<file path="src/rtl/alu_req_arbiter.sv">
// alu_req_arbiter: round-robin arbiter/sequencer sharing one tinyalu among N_REQ requesters
module alu_req_arbiter #(
  parameter int N_REQ   = 2,
  parameter int TIMEOUT = 15
) (
  input  logic                     clk,
  input  logic                     reset_n,
  input  logic [N_REQ-1:0]         req_valid,
  output logic [N_REQ-1:0]         req_ready,
  input  logic [N_REQ*4-1:0]       req_op,
  input  logic [N_REQ*8-1:0]       req_a,
  input  logic [N_REQ*8-1:0]       req_b,
  output logic [N_REQ-1:0]         rsp_valid,
  output logic [15:0]              rsp_result,
  output logic                     rsp_error,
  output logic                     rsp_timeout,
  output logic                     alu_start,
  output logic [3:0]               alu_op,
  output logic [7:0]               alu_a,
  output logic [7:0]               alu_b,
  input  logic                     alu_done,
  input  logic [15:0]              alu_result,
  input  logic                     alu_error,
  output logic                     busy,
  output logic [$clog2(N_REQ)-1:0] grant_id
);
  localparam int GW = $clog2(N_REQ);
  localparam int WW = TIMEOUT > 0 ? $clog2(TIMEOUT + 1) : 1;
  localparam logic [WW-1:0] WLIM = WW'(TIMEOUT > 0 ? TIMEOUT - 1 : 0);
  localparam logic [3:0] OP_NOP  = 4'h0;
  localparam logic [3:0] OP_NOP1 = 4'h5;
  localparam logic [3:0] OP_RST  = 4'h7;
  typedef enum logic [1:0] {IDLE, ISSUE, WAIT, RESP} state_t;
  state_t state, state_nx;
  logic [GW-1:0] last_grant, pick, idx;
  logic          any, accept, nop_op, err_nx, to_nx;
  logic [3:0]    op_q;
  logic [7:0]    a_q, b_q;
  logic [15:0]   res_nx;
  logic [WW-1:0] wdog;
  // round-robin search from last_grant+1; descending loop so the nearest requester wins
  always_comb begin
    pick = '0;
    any  = 1'b0;
    idx  = '0;
    for (int k = N_REQ; k >= 1; k--) begin
      idx = GW'((int'(last_grant) + k) % N_REQ);
      if (req_valid[idx]) begin
        pick = idx;
        any  = 1'b1;
      end
    end
  end
  // accept only in IDLE and never while reset is asserted, so no handshake can be lost
  assign req_ready = (state == IDLE && !reset_n && any) ? N_REQ'(1) << pick : '0;
  assign accept    = |(req_valid & req_ready);
  assign rsp_valid = state == RESP ? N_REQ'(1) << grant_id : '0;
  assign busy      = state != IDLE;
  assign nop_op    = op_q == OP_NOP || op_q == OP_NOP1 || op_q == OP_RST;
  // ALU drive plus next-state and response-flag selection
  always_comb begin
    state_nx  = state;
    res_nx    = rsp_result;
    err_nx    = rsp_error;
    to_nx     = rsp_timeout;
    alu_start = state == WAIT || (state == ISSUE && !nop_op && !alu_error);
    alu_op    = (state == ISSUE || state == WAIT) ? op_q : OP_NOP;
    alu_a     = (state == ISSUE || state == WAIT) ? a_q : 8'h00;
    alu_b     = (state == ISSUE || state == WAIT) ? b_q : 8'h00;
    case (state)
      IDLE: if (accept) begin
        state_nx = ISSUE;
        res_nx   = '0;
        err_nx   = 1'b0;
        to_nx    = 1'b0;
      end
      ISSUE: begin
        state_nx = alu_start ? WAIT : RESP;
        err_nx   = !nop_op && alu_error;
      end
      WAIT: if (alu_done) begin
        state_nx = RESP;
        res_nx   = alu_result;
      end else if (TIMEOUT != 0 && wdog == WLIM) begin
        state_nx = RESP;
        to_nx    = 1'b1;
      end
      default: state_nx = IDLE;
    endcase
  end
  // state, operand latch, watchdog and response registers
  always_ff @(posedge clk) begin
    if (reset_n) begin
      state       <= IDLE;
      rsp_result  <= '0;
      rsp_error   <= 1'b0;
      rsp_timeout <= 1'b0;
      grant_id    <= '0;
      last_grant  <= GW'(N_REQ - 1);
      wdog        <= '0;
      op_q        <= OP_NOP;
      a_q         <= '0;
      b_q         <= '0;
    end else begin
      state       <= state_nx;
      rsp_result  <= res_nx;
      rsp_error   <= err_nx;
      rsp_timeout <= to_nx;
      wdog        <= state == WAIT ? wdog + 1'b1 : '0;
      if (accept) begin
        grant_id <= pick;
        op_q     <= req_op[4*int'(pick) +: 4];
        a_q      <= req_a[8*int'(pick) +: 8];
        b_q      <= req_b[8*int'(pick) +: 8];
      end
      if (state == RESP) last_grant <= grant_id;
    end
  end
endmodule

</file>
<file path="config.mk">
export PLATFORM = asap7
export DESIGN_NAME = alu_req_arbiter
export DESIGN_NICKNAME = d
export VERILOG_FILES = /design/src/rtl/alu_req_arbiter.sv
export SDC_FILE = /design/constraint.sdc
export NUM_CORES = 1
export LEC_CHECK = 0
export BUFFER_PORTS_ARGS = -buffer_cell BUFx2_ASAP7_75t_R
export CORE_MARGIN = 1.2
export CORE_UTILIZATION = 52
export CORNER = BC
export CTS_CLUSTER_DIAMETER = 15
export DETAILED_ROUTE_END_ITERATION = 7
export PLACE_DENSITY = 0.84
export SLEW_MARGIN = 20
export SYNTH_ARGS = -nofsm -noshare
export SYNTH_HDL_FRONTEND = slang
export SYNTH_SLANG_ARGS = --single-unit
</file>
<file path="constraint.sdc">
# times in ps, capacitances in fF
create_clock -name clk -period 490 [get_ports clk]
set_input_delay 73.5 -clock clk [delete_from_list [all_inputs] [get_ports clk]]
set_output_delay 73.5 -clock clk [all_outputs]
set_load 1 [all_outputs]
</file>
; ---- After elaboration in Yosys (flattened, before gate mapping)
; Cells that the tools add are included.
[totals]
regBits = 46
in_bits = 62
[op_classes]
n_mux = 26
addsub = 3
magnitude_cmp = 2
bitwise_logic = 2
shifts = 5
reduce_logical = 23
eq_ne = 11
[op_table]
columns = operator, count
row1 = $mux W16, 2
row2 = $pmux W16 S2, 1
row3 = $shiftx A16 B5 Y8, 2
row4 = $mux W8, 2
row5 = $mux W1, 12
row6 = $mux W2, 5
row7 = $eq A4 B3 Y1 const B, 2
row8 = $shiftx A8 B4 Y4, 1
row9 = $ne A2 B2 Y1 const B, 3
row10 = $pmux W2 S3, 1
row11 = $reduce_bool A2 Y1, 3
row12 = $logic_and A1 B1 Y1, 5
row13 = $add A4 B1 Y4 const B, 1
row14 = $eq A2 B2 Y1 const B, 2
row15 = $eq A4 B4 Y1 const B, 1
row16 = $logic_not A4 Y1, 1
row17 = $logic_or A1 B1 Y1, 4
row18 = $lt A1 B2 Y1 const B, 2
row19 = $mux W4, 1
row20 = $pmux W1 S2, 2
row21 = $reduce_and A2 Y1, 2
row22 = $reduce_and A4 Y1, 1
row23 = $reduce_or A2 Y1, 2
row24 = $shl A1 B1 Y2 const A, 2
row25 = 9 further kinds, 12

; ---- Logic depth before layout (Yosys ltp)
; Gate-level depths: netlist of run 1.
[depth]
word_depth = 11
ltp_mapped = 7

; ---- Least setup slack after synthesis of run 1
; OpenSTA, ideal clock, no wires.
[synth_timing]
path_kind = input port to output port
start = input reset_n
end = output req_ready[0]
t_arrival_ps = 149.0
setup_slack_ps = 267.5
cell_stages = 4
path_buffers = 2
cell_sequence = BUFx6f INVx4 AND5x2 BUFx2
[synth_between]
elab_chain_len = 4
[synth_rtl]
columns = element, line
row1 = "start, declared", 7  ; input logic reset_n,
row2 = $logic_not A1 Y1, 55  ; assign req_ready = (state == IDLE && !reset_n && any) ? N_REQ'(1) << pick : '0;
row3 = $logic_and A1 B1 Y1 (2 in series), 55
row4 = $mux W2, 55
row5 = "end, declared", 9  ; output logic [N_REQ-1:0] req_ready,
; No other way between the ends.

; ---- Worst setup path in the final report of run 1
[layout_timing]
start = register state[0]
end = output alu_b[1]
[layout_between]
elab_chain_len = 3
word_cells_on_any_way = 4
cone_classes = 2 x eq/ne / 1 x mux / 1 x reduce/logical
[layout_rtl]
columns = element, line
row1 = "start, declared", 34  ; state_t state, state_nx;
row2 = "start signal, assigned", 105  ; state <= state_nx;
row3 = $eq A2 B1 Y1 / $eq A2 B2 Y1 (equally long branches), 69  ; alu_b = (state == ISSUE || state == WAIT) ? b_q : 8'h00;
row4 = $logic_or A1 B1 Y1 *, 69
row5 = $mux W8 *, 69
row6 = "end, declared", 20  ; output logic [7:0] alu_b,
; Every way passes the cells marked *; elsewhere a longest branch is shown, timed or not.

==> metrics, run 1 <==
f_max about 2800 MHz; Avg WL per Cell ~1.8 um; Setup Buffers After CTS 0; crit-path cells INVx2, NAND2x1, AND2x2, NOR2x1, BUFx2; cell count after synthesis 251; Overall Global Routing Usage 8.09%; HP Start last_grant$_SDFFE_PP1P_; Root Buffer BUFx2; FF+latch count, synth 46; CP Launch Point state[0]$_SDFFE_PP0P_; CTS buffer count 5; RSZ-0062 raised after global routing false; # IOs around 110; WHS 42.8 ps; M4 usage 2.40%; Longest Clk Path Bufs 2; mapped cell area 34.7 sq um; startpoint types flip-flop; initial core utilization 54.8%; # setup viols final 0; core footprint 63.4 sq um; minimum clock period approximately 360 ps; setup tns final 0 ps; GR Util M2 between 15 and 20%; H-Tree Depth 2; Max rail drop VDD 0.00256 V; Slew @ Worst Pin 111 ps; Row Count 29; M3 Track Usage GR 13.7%; Post-DRT Antenna Nets 0; Critical Path Max Stage Delay 73 ps; synth unique cells 30; Static Leakage 25.7 nW; worst-path fanout max 21; Congestion Overflow GR 0; Post-CTS Resized 0; die width 10.6 um; clock sinks 46; Max-slew headroom 65.3%; DR iter-0 viols 92; Avg Inst Size Synth 0.138 sq um; status completed; chip height 10.6 um; I/O Buffers 106; worst hold-check path type flip-flop to flip-flop; die area approximately 110 sq um; Detailed Routing Iterations Pass 1 3; warning count from the yosys run 1; kind of critical path flip-flop to output port; clock-pin transition on the worst setup and hold timing paths 33 ps; first-pass GRT wire length around 1200 um; FF+latch area 13.4 sq um; Multi-input gate area roughly 17 sq um; CTS tree built; vias in the first global route between 2,000 and 3,000; worst endpoint required time 417 ps; final worst setup slack 129 ps; PD cells about 9000 mW/mm^2; ratio of cells with drive above 1 in the final layout 44.4%; final hold violations 0; final worst path period share 73.7%; routed vias/inst 6.37; routability congestion estimate from global placement 0.535; Synth Net Count roughly 310; skew final 5.02 ps; CP Data Arrival Time ~290 ps; worst reg2reg startpoint state[1]$_SDFFE_PP0P_; Reg2Reg Setup Slack about 250 ps; HPWL after DPL 572 um; maxcap violations 0; Fillers 353; drt drc 0; most common cell after layout, fill and taps aside BUFx2; Via Count 2,592; Layout area overhead 26.0%; clock latency on the worst-skew pair 42 ps; Slew Viols, Final 0; total wire length ~720 um; pin count of the biggest net entering global routing 33; sequential fraction of the synthesis area a little under 40%; CP Capture Type output port; Final Util 69.0%; FFs w/ async S/R, synth 0%; CP bufs+invs 2; fin nets 410; delay-heaviest family, CP simple AND/OR/NAND/NOR gates; main flop type after synthesis DFFHQNx1; diodes inserted 0; CP max stage cell DFFHQNx1; CTS Hold Bufs 0; dpl ws 182 ps; GRT Max-Usage Layer M2; commonest cells after routing, fill and taps aside BUFx2, DFFHQNx1, INVx1
final timing paths:
path / cells after the start / to
max: 5 / alu_b[1]
min: 1 / last_grant$_SDFFE_PP1P_
max reg2reg: 6 / rsp_result[12]$_SDFFE_PP0P_
min reg2reg: 1 / last_grant$_SDFFE_PP1P_
final cells by class:
class / count / area share, %
Multi-Input combinational cell: 145 / 40.0
Sequential cell: 46 / 30.6
Timing Repair Buffer: 108 / 18.5
Inverter: 42 / 4.36
Tap cell: 58 / 3.86
Clock buffer: 8 / 2.63
power breakdown:
group / internal, mW / switching [mW]
registers: 0.160 / 0.0127
clock network: 0.0598 / 0.0474
logic: 0.0483 / 0.0590
total: 0.268 / 0.119
metrics by stage:
step | cell area (sq um) | instances | power [mW]
floorplan | 34.7 | 251 | 0.264
global placement | 42.2 | 397 | 0.284
detailed placement | 42.2 | 397 | 0.285
CTS | 43.4 | 405 | 0.388
global route | 43.8 | 407 | 0.399
finish | 43.8 | 407 | 0.387
cell usage after synthesis, types with 2 or more instances:
library cell | instances | area, sq um
AO222x2 | 16 | 2.80
AO32x1 | 4 | 0.467
OR3x1 | 6 | 0.525
AOI211x1 | 16 | 2.80
INVx1 | 39 | 1.71
AOI21x1 | 34 | 3.97
BUFx6f | 4 | 0.583
NOR2x1 | 29 | 2.54
AND2x2 | 5 | 0.437
NAND2x1 | 4 | 0.350
BUFx3 | 9 | 0.787
DFFHQNx1 | 46 | 13.4
XOR2x2 | 2 | 0.321
AND3x1 | 5 | 0.437
BUFx2 | 4 | 0.292
AO21x1 | 7 | 0.612
INVx2 | 2 | 0.117
OA21x2 | 6 | 0.612
NOR2x2 | 2 | 0.292
state kept, by name, summed over array words and instances, names as in the netlist:
name         flops
a_q              8
op_q             4
state            2
b_q              8
rsp_result      16
grant_id         1
rsp_error        1
wdog             4
rsp_timeout      1
last_grant       1
logic make-up after synthesis:
| group | share of synthesized area, % |
|---|---|
| compound gates | 33.2 |
| buf+inv | 11.0 |
| simple gates | 16.3 |
| flops | 38.6 |
| xor+xnor | 0.923 |
layer usage:
metal | wire, um | vias to the layer above
M7 | 0 | -
M6 | 0 | 0
M5 | 99 | 0
M4 | 46 | 82
M3 | 308 | 148
M2 | 269 | 1299
M1 | - | 1063
Power figures use the tool's default switching activity.
==> run 2, diff against run 1 <==
--- a/config.mk
+++ b/config.mk
@@ -7,11 +7,11 @@
 export LEC_CHECK = 0
 export BUFFER_PORTS_ARGS = -buffer_cell BUFx2_ASAP7_75t_R
 export CORE_MARGIN = 1.2
-export CORE_UTILIZATION = 52
+export CORE_UTILIZATION = 50
 export CORNER = BC
 export CTS_CLUSTER_DIAMETER = 15
 export DETAILED_ROUTE_END_ITERATION = 7
-export PLACE_DENSITY = 0.84
+export PLACE_DENSITY = 0.82
 export SLEW_MARGIN = 20
 export SYNTH_ARGS = -nofsm -noshare
 export SYNTH_HDL_FRONTEND = slang
==> constraint.sdc (replaced) <==
# times in ps, capacitances in fF
create_clock -name clk -period 370 [get_ports clk]
set_input_delay 55.5 -clock clk [delete_from_list [all_inputs] [get_ports clk]]
set_output_delay 55.5 -clock clk [all_outputs]
set_load 1 [all_outputs]
==> run 2 against run 1 <==
Net effect:
- first-iteration DRC count rose by 6.5%
- sequential share of layout area up 0.36 points
- routed wire length rose by 0.97%
- power grew 23%
- non-clock buffer count unchanged
- cell area fell by 1.2%
- setup slack worse by 53 ps
- clock skew shrank 0.89 ps
- sequential power grew 32%
- hold slack got worse by 13 ps
- final cell count increased by 0.49%
- count of clock-buffer cells in the layout unchanged
==> metrics, run 2 (synthesis gave the netlist of run 1 again) <==
kind of critical path flip-flop to output port (unchanged); status completed (unchanged); RSZ-0062 raised after global routing false (unchanged); final worst path period share a little under 80%; I/O Buffers 106 (unchanged); setup tns final 0 ps (unchanged); CTS tree built (unchanged); CP Capture Type output port (unchanged); Layout area overhead 24.5% (was 26.0%); Critical Path Max Stage Delay 73 ps (about the same); Via Count 2,616 (was 2,592); Post-DRT Antenna Nets 0 (unchanged); Detailed Routing Iterations Pass 1 4 (was 3); worst reg2reg startpoint state[1]$_SDFFE_PP0P_ (unchanged); Layout Cells excl Fill 409 (was 407); CP max stage cell DFFHQNx1 (unchanged); initial core utilization 51.9% (was 54.8%); total wire length 729 um (was 722 um); Max rail drop VDD 0.00342 V (was 0.00256 V); pin count of the biggest net entering global routing 33 (unchanged); drt drc 0 (unchanged); core footprint 66.9 sq um (was 63.4 sq um); biggest regs rsp_result x16, a_q x8, b_q x8 (unchanged); fin nets 410 (unchanged); Longest Clk Path Bufs 2 (unchanged); Slew @ Worst Pin 112 ps (was 111 ps); commonest cells after routing, fill and taps aside BUFx2, DFFHQNx1, INVx1 (unchanged); Int Power 0.321 mW (was 0.268 mW); diodes inserted 0 (unchanged); # IOs 107 (unchanged); routed vias/inst 6.40 (was 6.37); Post-CTS Resized 0 (unchanged); worst hold-check path type primary input to flip-flop (was flip-flop to flip-flop); CTS Hold Bufs 0 (unchanged); Clk pwr share 22.2% (was 27.7%); minimum clock period 293 ps; CP Data Arrival Time 238 ps (was 287 ps); Congestion Overflow GR 0 (unchanged); chip height 10.7 um (was 10.6 um); ratio of cells with drive above 1 in the final layout 44.4% (unchanged); CP Launch Point state[1]$_SDFFE_PP0P_ (was state[0]$_SDFFE_PP0P_); worst endpoint required time 315 ps (was 417 ps); combinational group share of total power 29.8% (was 27.7%); PD cells 11,000 mW/mm^2 (was 8850 mW/mm^2); Static Leakage 24.9 nW (was 25.7 nW); # setup viols final 0 (unchanged); placed cells 401 (was 397); Slew Viols, Final 0 (unchanged); max FFs per register 16 (unchanged); die width 10.7 um (was 10.6 um); Fillers 400 (was 353); sequential share of power 48.0% (was 44.6%); Setup Buffers After CTS 0 (unchanged); routability congestion estimate from global placement 0.551 (was 0.535); die area 115 sq um (was 112 sq um); most common cell after layout, fill and taps aside BUFx2 (unchanged); clock-pin transition on the worst setup and hold timing paths 29 ps (was 33 ps); vias in the first global route 2,515 (was 2,635); HPWL after DPL 574 um (was 572 um); sw power 0.154 mW (was 0.119 mW); Overall Global Routing Usage 7.82% (was 8.09%); H-Tree Depth 2 (unchanged); largest register by flop count rsp_result (unchanged); final hold violations 0 (unchanged); Root Buffer BUFx2 (unchanged); skew final 4.12 ps (was 5.02 ps); sw frac 32.5% (was 30.8%); DR iter-0 viols 98 (was 92); HP Start alu_result[8] (was last_grant$_SDFFE_PP1P_); clock sinks 46 (unchanged); first-pass GRT wire length 1140 um (was 1170 um); startpoint types flip-flop (unchanged); worst-path fanout max 21 (unchanged); crit-path cells INVx2, NAND2x1, AND2x2, NOR2x1, BUFx2 (unchanged); Avg WL per Cell 1.78 um (was 1.77 um); Row Count 30 (was 29); f_max ~3400 MHz; CTS buffer count 5 (unchanged); maxcap violations 0 (unchanged); Max-slew headroom 65.0% (was 65.3%); clock latency on the worst-skew pair 41 ps (was 42 ps); delay-heaviest family, CP simple AND/OR/NAND/NOR gates (unchanged); CP bufs+invs 2 (unchanged)
run 2: layer usage:
metal | wire [um] | part of all wire (%) | track usage, % | vias to the layer above
M6 | 0 | 0 | 0 | 0
M4 | 74 | 10 | 3.07 | 83
M1 | - | - | - | 1063
M7 | 0 | 0 | 0 | -
M5 | 84 | 12 | 5.73 | 0
M2 | 254 | 35 | 16.1 | 1298
M3 | 316 | 43 | 13.9 | 172
run 2: through the flow:
stage          hold WS [ps]  util (%)  setup WS (ps)  instance area, sq um  total power, mW
2_1_floorplan          39.8         -            173                  34.7            0.350
3_3_place_gp           40.9      63.5            109                  42.5            0.376
3_5_place_dp           40.8      63.5            107                  42.5            0.378
4_1_cts                28.4      64.6           77.4                  43.3            0.477
5_1_grt                26.5      64.6           62.3                  43.3            0.490
6_report               29.7      64.6           76.6                  43.3            0.475
run 2: worst register-to-register path: cells and delay by family, from the launching register on:
family / cells / stage delay, ps
buf+inv: 2 / 64
flops: 1 / 70
compound gates: 2 / 33
simple gates: 1 / 20
run 2: area by class of cell:
class                           count  area, sq um  share of cell area [%]
Clock buffer                        8        0.787                    1.82
Tap cell                           60         1.75                    4.04
Sequential cell                    46         13.4                    31.0
Timing Repair Buffer              108         7.90                    18.3
Inverter                           42         1.91                    4.42
Multi-Input combinational cell    145         17.5                    40.4
run 2: power groups by stage:
| stage | clock [mW] | sequential (mW) | combinational (mW) |
|---|---|---|---|
| after global routing | 0.112 | 0.230 | 0.149 |
| final | 0.105 | 0.228 | 0.142 |
| after detailed placement | 0 | 0.236 | 0.142 |
| after floorplan | 0 | 0.230 | 0.120 |
| after global placement | 0 | 0.236 | 0.141 |
| after CTS | 0.107 | 0.228 | 0.142 |
run 2: path summary, 6_finish.rpt:
| path | cells after the start | slack (ps) | to |
|---|---|---|---|
| max | 5 | 77 | alu_b[3] |
| min | 3 | 30 | rsp_result[8]$_SDFFE_PP0P_ |
| max reg2reg | 5 | 172 | rsp_result[14]$_SDFFE_PP0P_ |
| min reg2reg | 1 | 42 | last_grant$_SDFFE_PP1P_ |
==> run 3, diff against run 2 <==
--- a/config.mk
+++ b/config.mk
@@ -7,11 +7,11 @@
 export LEC_CHECK = 0
 export BUFFER_PORTS_ARGS = -buffer_cell BUFx2_ASAP7_75t_R
 export CORE_MARGIN = 1.2
-export CORE_UTILIZATION = 50
+export CORE_UTILIZATION = 45
 export CORNER = BC
 export CTS_CLUSTER_DIAMETER = 15
 export DETAILED_ROUTE_END_ITERATION = 7
-export PLACE_DENSITY = 0.82
+export PLACE_DENSITY = 0.78
 export SLEW_MARGIN = 20
 export SYNTH_ARGS = -nofsm -noshare
 export SYNTH_HDL_FRONTEND = slang
==> constraint.sdc (replaced) <==
# times in ps, capacitances in fF
create_clock -name clk -period 260 [get_ports clk]
set_input_delay 39 -clock clk [delete_from_list [all_inputs] [get_ports clk]]
set_output_delay 39 -clock clk [all_outputs]
set_load 1 [all_outputs]
==> run 3 against run 2 <==
Net effect:
- cell area rose by 0.37%
- count of clock-buffer cells in the layout fell by 2
- global-route usage fell by 0.53 points
- sequential power rose by 40%
- clock skew fell by 0.43 ps
- clock power rose by 24%
- critical path depth did not move
- non-clock buffer count rose by 3
- setup slack got worse by 67 ps
- routed wire length rose by 3.6%
- register-to-register slack got worse by 99 ps
- largest cell class unchanged
- largest power group unchanged
- highest routed layer unchanged
==> metrics, run 3 (synthesis gave the netlist of run 1 again) <==
status completed (unchanged); setup tns final 0 ps (unchanged); routability congestion estimate from global placement 0.580 (was 0.551); I/O Buffers 106 (unchanged); kind of critical path flip-flop to output port (unchanged); clock-pin transition on the worst setup and hold timing paths 32 ps (was 29 ps); Detailed Routing Iterations Pass 1 4 (unchanged); Congestion Overflow GR 0 (unchanged); biggest regs rsp_result x16, a_q x8, b_q x8 (unchanged); commonest cells after routing, fill and taps aside BUFx2, DFFHQNx1, INVx1 (unchanged); Layout area overhead 25.0% (was 24.5%); DR iter-0 viols 78 (was 98); Slew @ Worst Pin 114 ps (was 112 ps); CTS tree built (unchanged); drt drc 0 (unchanged); final worst path period share 96.2%; worst-path fanout max 21 (unchanged); minimum clock period 250 ps; Multi-input gate area 17.5 sq um (unchanged); Post-CTS Resized 0 (unchanged); Avg WL per Cell 1.82 um (was 1.78 um); startpoint types flip-flop (unchanged); Row Count 31 (was 30); RSZ-0062 raised after global routing false (unchanged); Max rail drop VDD 0.00429 V (was 0.00342 V); die area 125 sq um (was 115 sq um); CTS Hold Bufs 0 (unchanged); clock latency on the worst-skew pair 41 ps (about the same); Fillers 428 (was 400); FF+latch area 13.4 sq um (unchanged); total wire length 755 um (was 729 um); CP Data Arrival Time 211 ps (was 238 ps); final worst setup slack 9.85 ps (was 76.6 ps); largest register by flop count rsp_result (unchanged); initial core utilization 47.7% (was 51.9%); diodes inserted 0 (unchanged); Overall Global Routing Usage 7.29% (was 7.82%); Setup Buffers After CTS 0 (unchanged); ratio of cells with drive above 1 in the final layout 44.9% (was 44.4%); Via Count 2,626 (was 2,616); PD cells 15,200 mW/mm^2 (was 11,000 mW/mm^2); maxcap violations 0 (unchanged); worst endpoint required time 221 ps (was 315 ps); final hold violations 0 (unchanged); CTS buffer count 5 (unchanged); core footprint 72.8 sq um (was 66.9 sq um); fin nets 413 (was 410); chip height 11.2 um (was 10.7 um); H-Tree Depth 2 (unchanged); Static Leakage 25.0 nW (was 24.9 nW); Post-DRT Antenna Nets 0 (unchanged); clock sinks 46 (unchanged); most common cell after layout, fill and taps aside BUFx2 (unchanged); vias in the first global route 2,631 (was 2,515); # setup viols final 0 (unchanged); first-pass GRT wire length 1170 um (was 1140 um); # IOs 107 (unchanged); Slew Viols, Final 0 (unchanged); die width 11.2 um (was 10.7 um); CP Capture Type output port (unchanged); Longest Clk Path Bufs 2 (unchanged); Root Buffer BUFx2 (unchanged); Max-slew headroom 64.5% (was 65.0%); f_max 4000 MHz; routed vias/inst 6.34 (was 6.40); worst hold-check path type primary input to flip-flop (unchanged); HPWL after DPL 591 um (was 574 um); max FFs per register 16 (unchanged); dpl ws 59.2 ps (was 107 ps); skew final 3.69 ps (was 4.12 ps); pin count of the biggest net entering global routing 33 (unchanged)
run 3: metal layers:
metal | routed length, um | global-route usage, %
M3 | 305 | 12.3
M2 | 274 | 14.9
M6 | 0 | 0
M7 | 0 | 0
M4 | 61 | 2.29
M5 | 113 | 6.82
run 3: worst max-delay path, cell delays in order, from the launching register on:
cell      delay, ps
DFFHQNx1         44
BUFx3            24
NAND2x1          15
AND2x2           46
NOR2x1           14
BUFx2            17
run 3: path summary, 6_finish.rpt:
kind	start	endpoint	slack, ps	cells after the start
worst max-delay path	state[1]$_SDFFE_PP0P_	alu_b[0]	10	5
worst min-delay path	alu_result[0]	rsp_result[0]$_SDFFE_PP0P_	12	3
worst max register to register	state[0]$_SDFFE_PP0P_	rsp_result[2]$_SDFFE_PP0P_	73	5
worst min register to register	last_grant$_SDFFE_PP1P_	last_grant$_SDFFE_PP1P_	42	1
run 3: power breakdown:
| part | switching (mW) | leakage [nW] | total [mW] | internal [mW] |
|---|---|---|---|---|
| logic | 0.118 | 17.2 | 0.209 | 0.0913 |
| clock network | 0.0904 | 0.402 | 0.130 | 0.0400 |
| registers | 0.0181 | 7.48 | 0.320 | 0.301 |
| total | 0.227 | 25.0 | 0.659 | 0.433 |
run 3: layout make-up:
class | count | share of cell area (%)
clock buffer | 6 | 1.11
timing repair buffer | 111 | 18.8
sequential | 46 | 30.9
tap | 62 | 4.16
clock inverter | 2 | 0.336
inverter | 42 | 4.40
multi-input combinational | 145 | 40.3
run 3: through the flow:
step | util, % | power (mW) | hold slack (ps) | instances | cell area (sq um)
detailed placement | 58.8 | 0.541 | 41.0 | 406 | 42.8
floorplan | - | 0.498 | 39.8 | 251 | 34.7
finish | 59.7 | 0.659 | 11.8 | 414 | 43.4
global route | 59.7 | 0.681 | 9.59 | 414 | 43.4
CTS | 59.7 | 0.662 | 11.1 | 414 | 43.4
global placement | 58.8 | 0.538 | 41.0 | 406 | 42.8
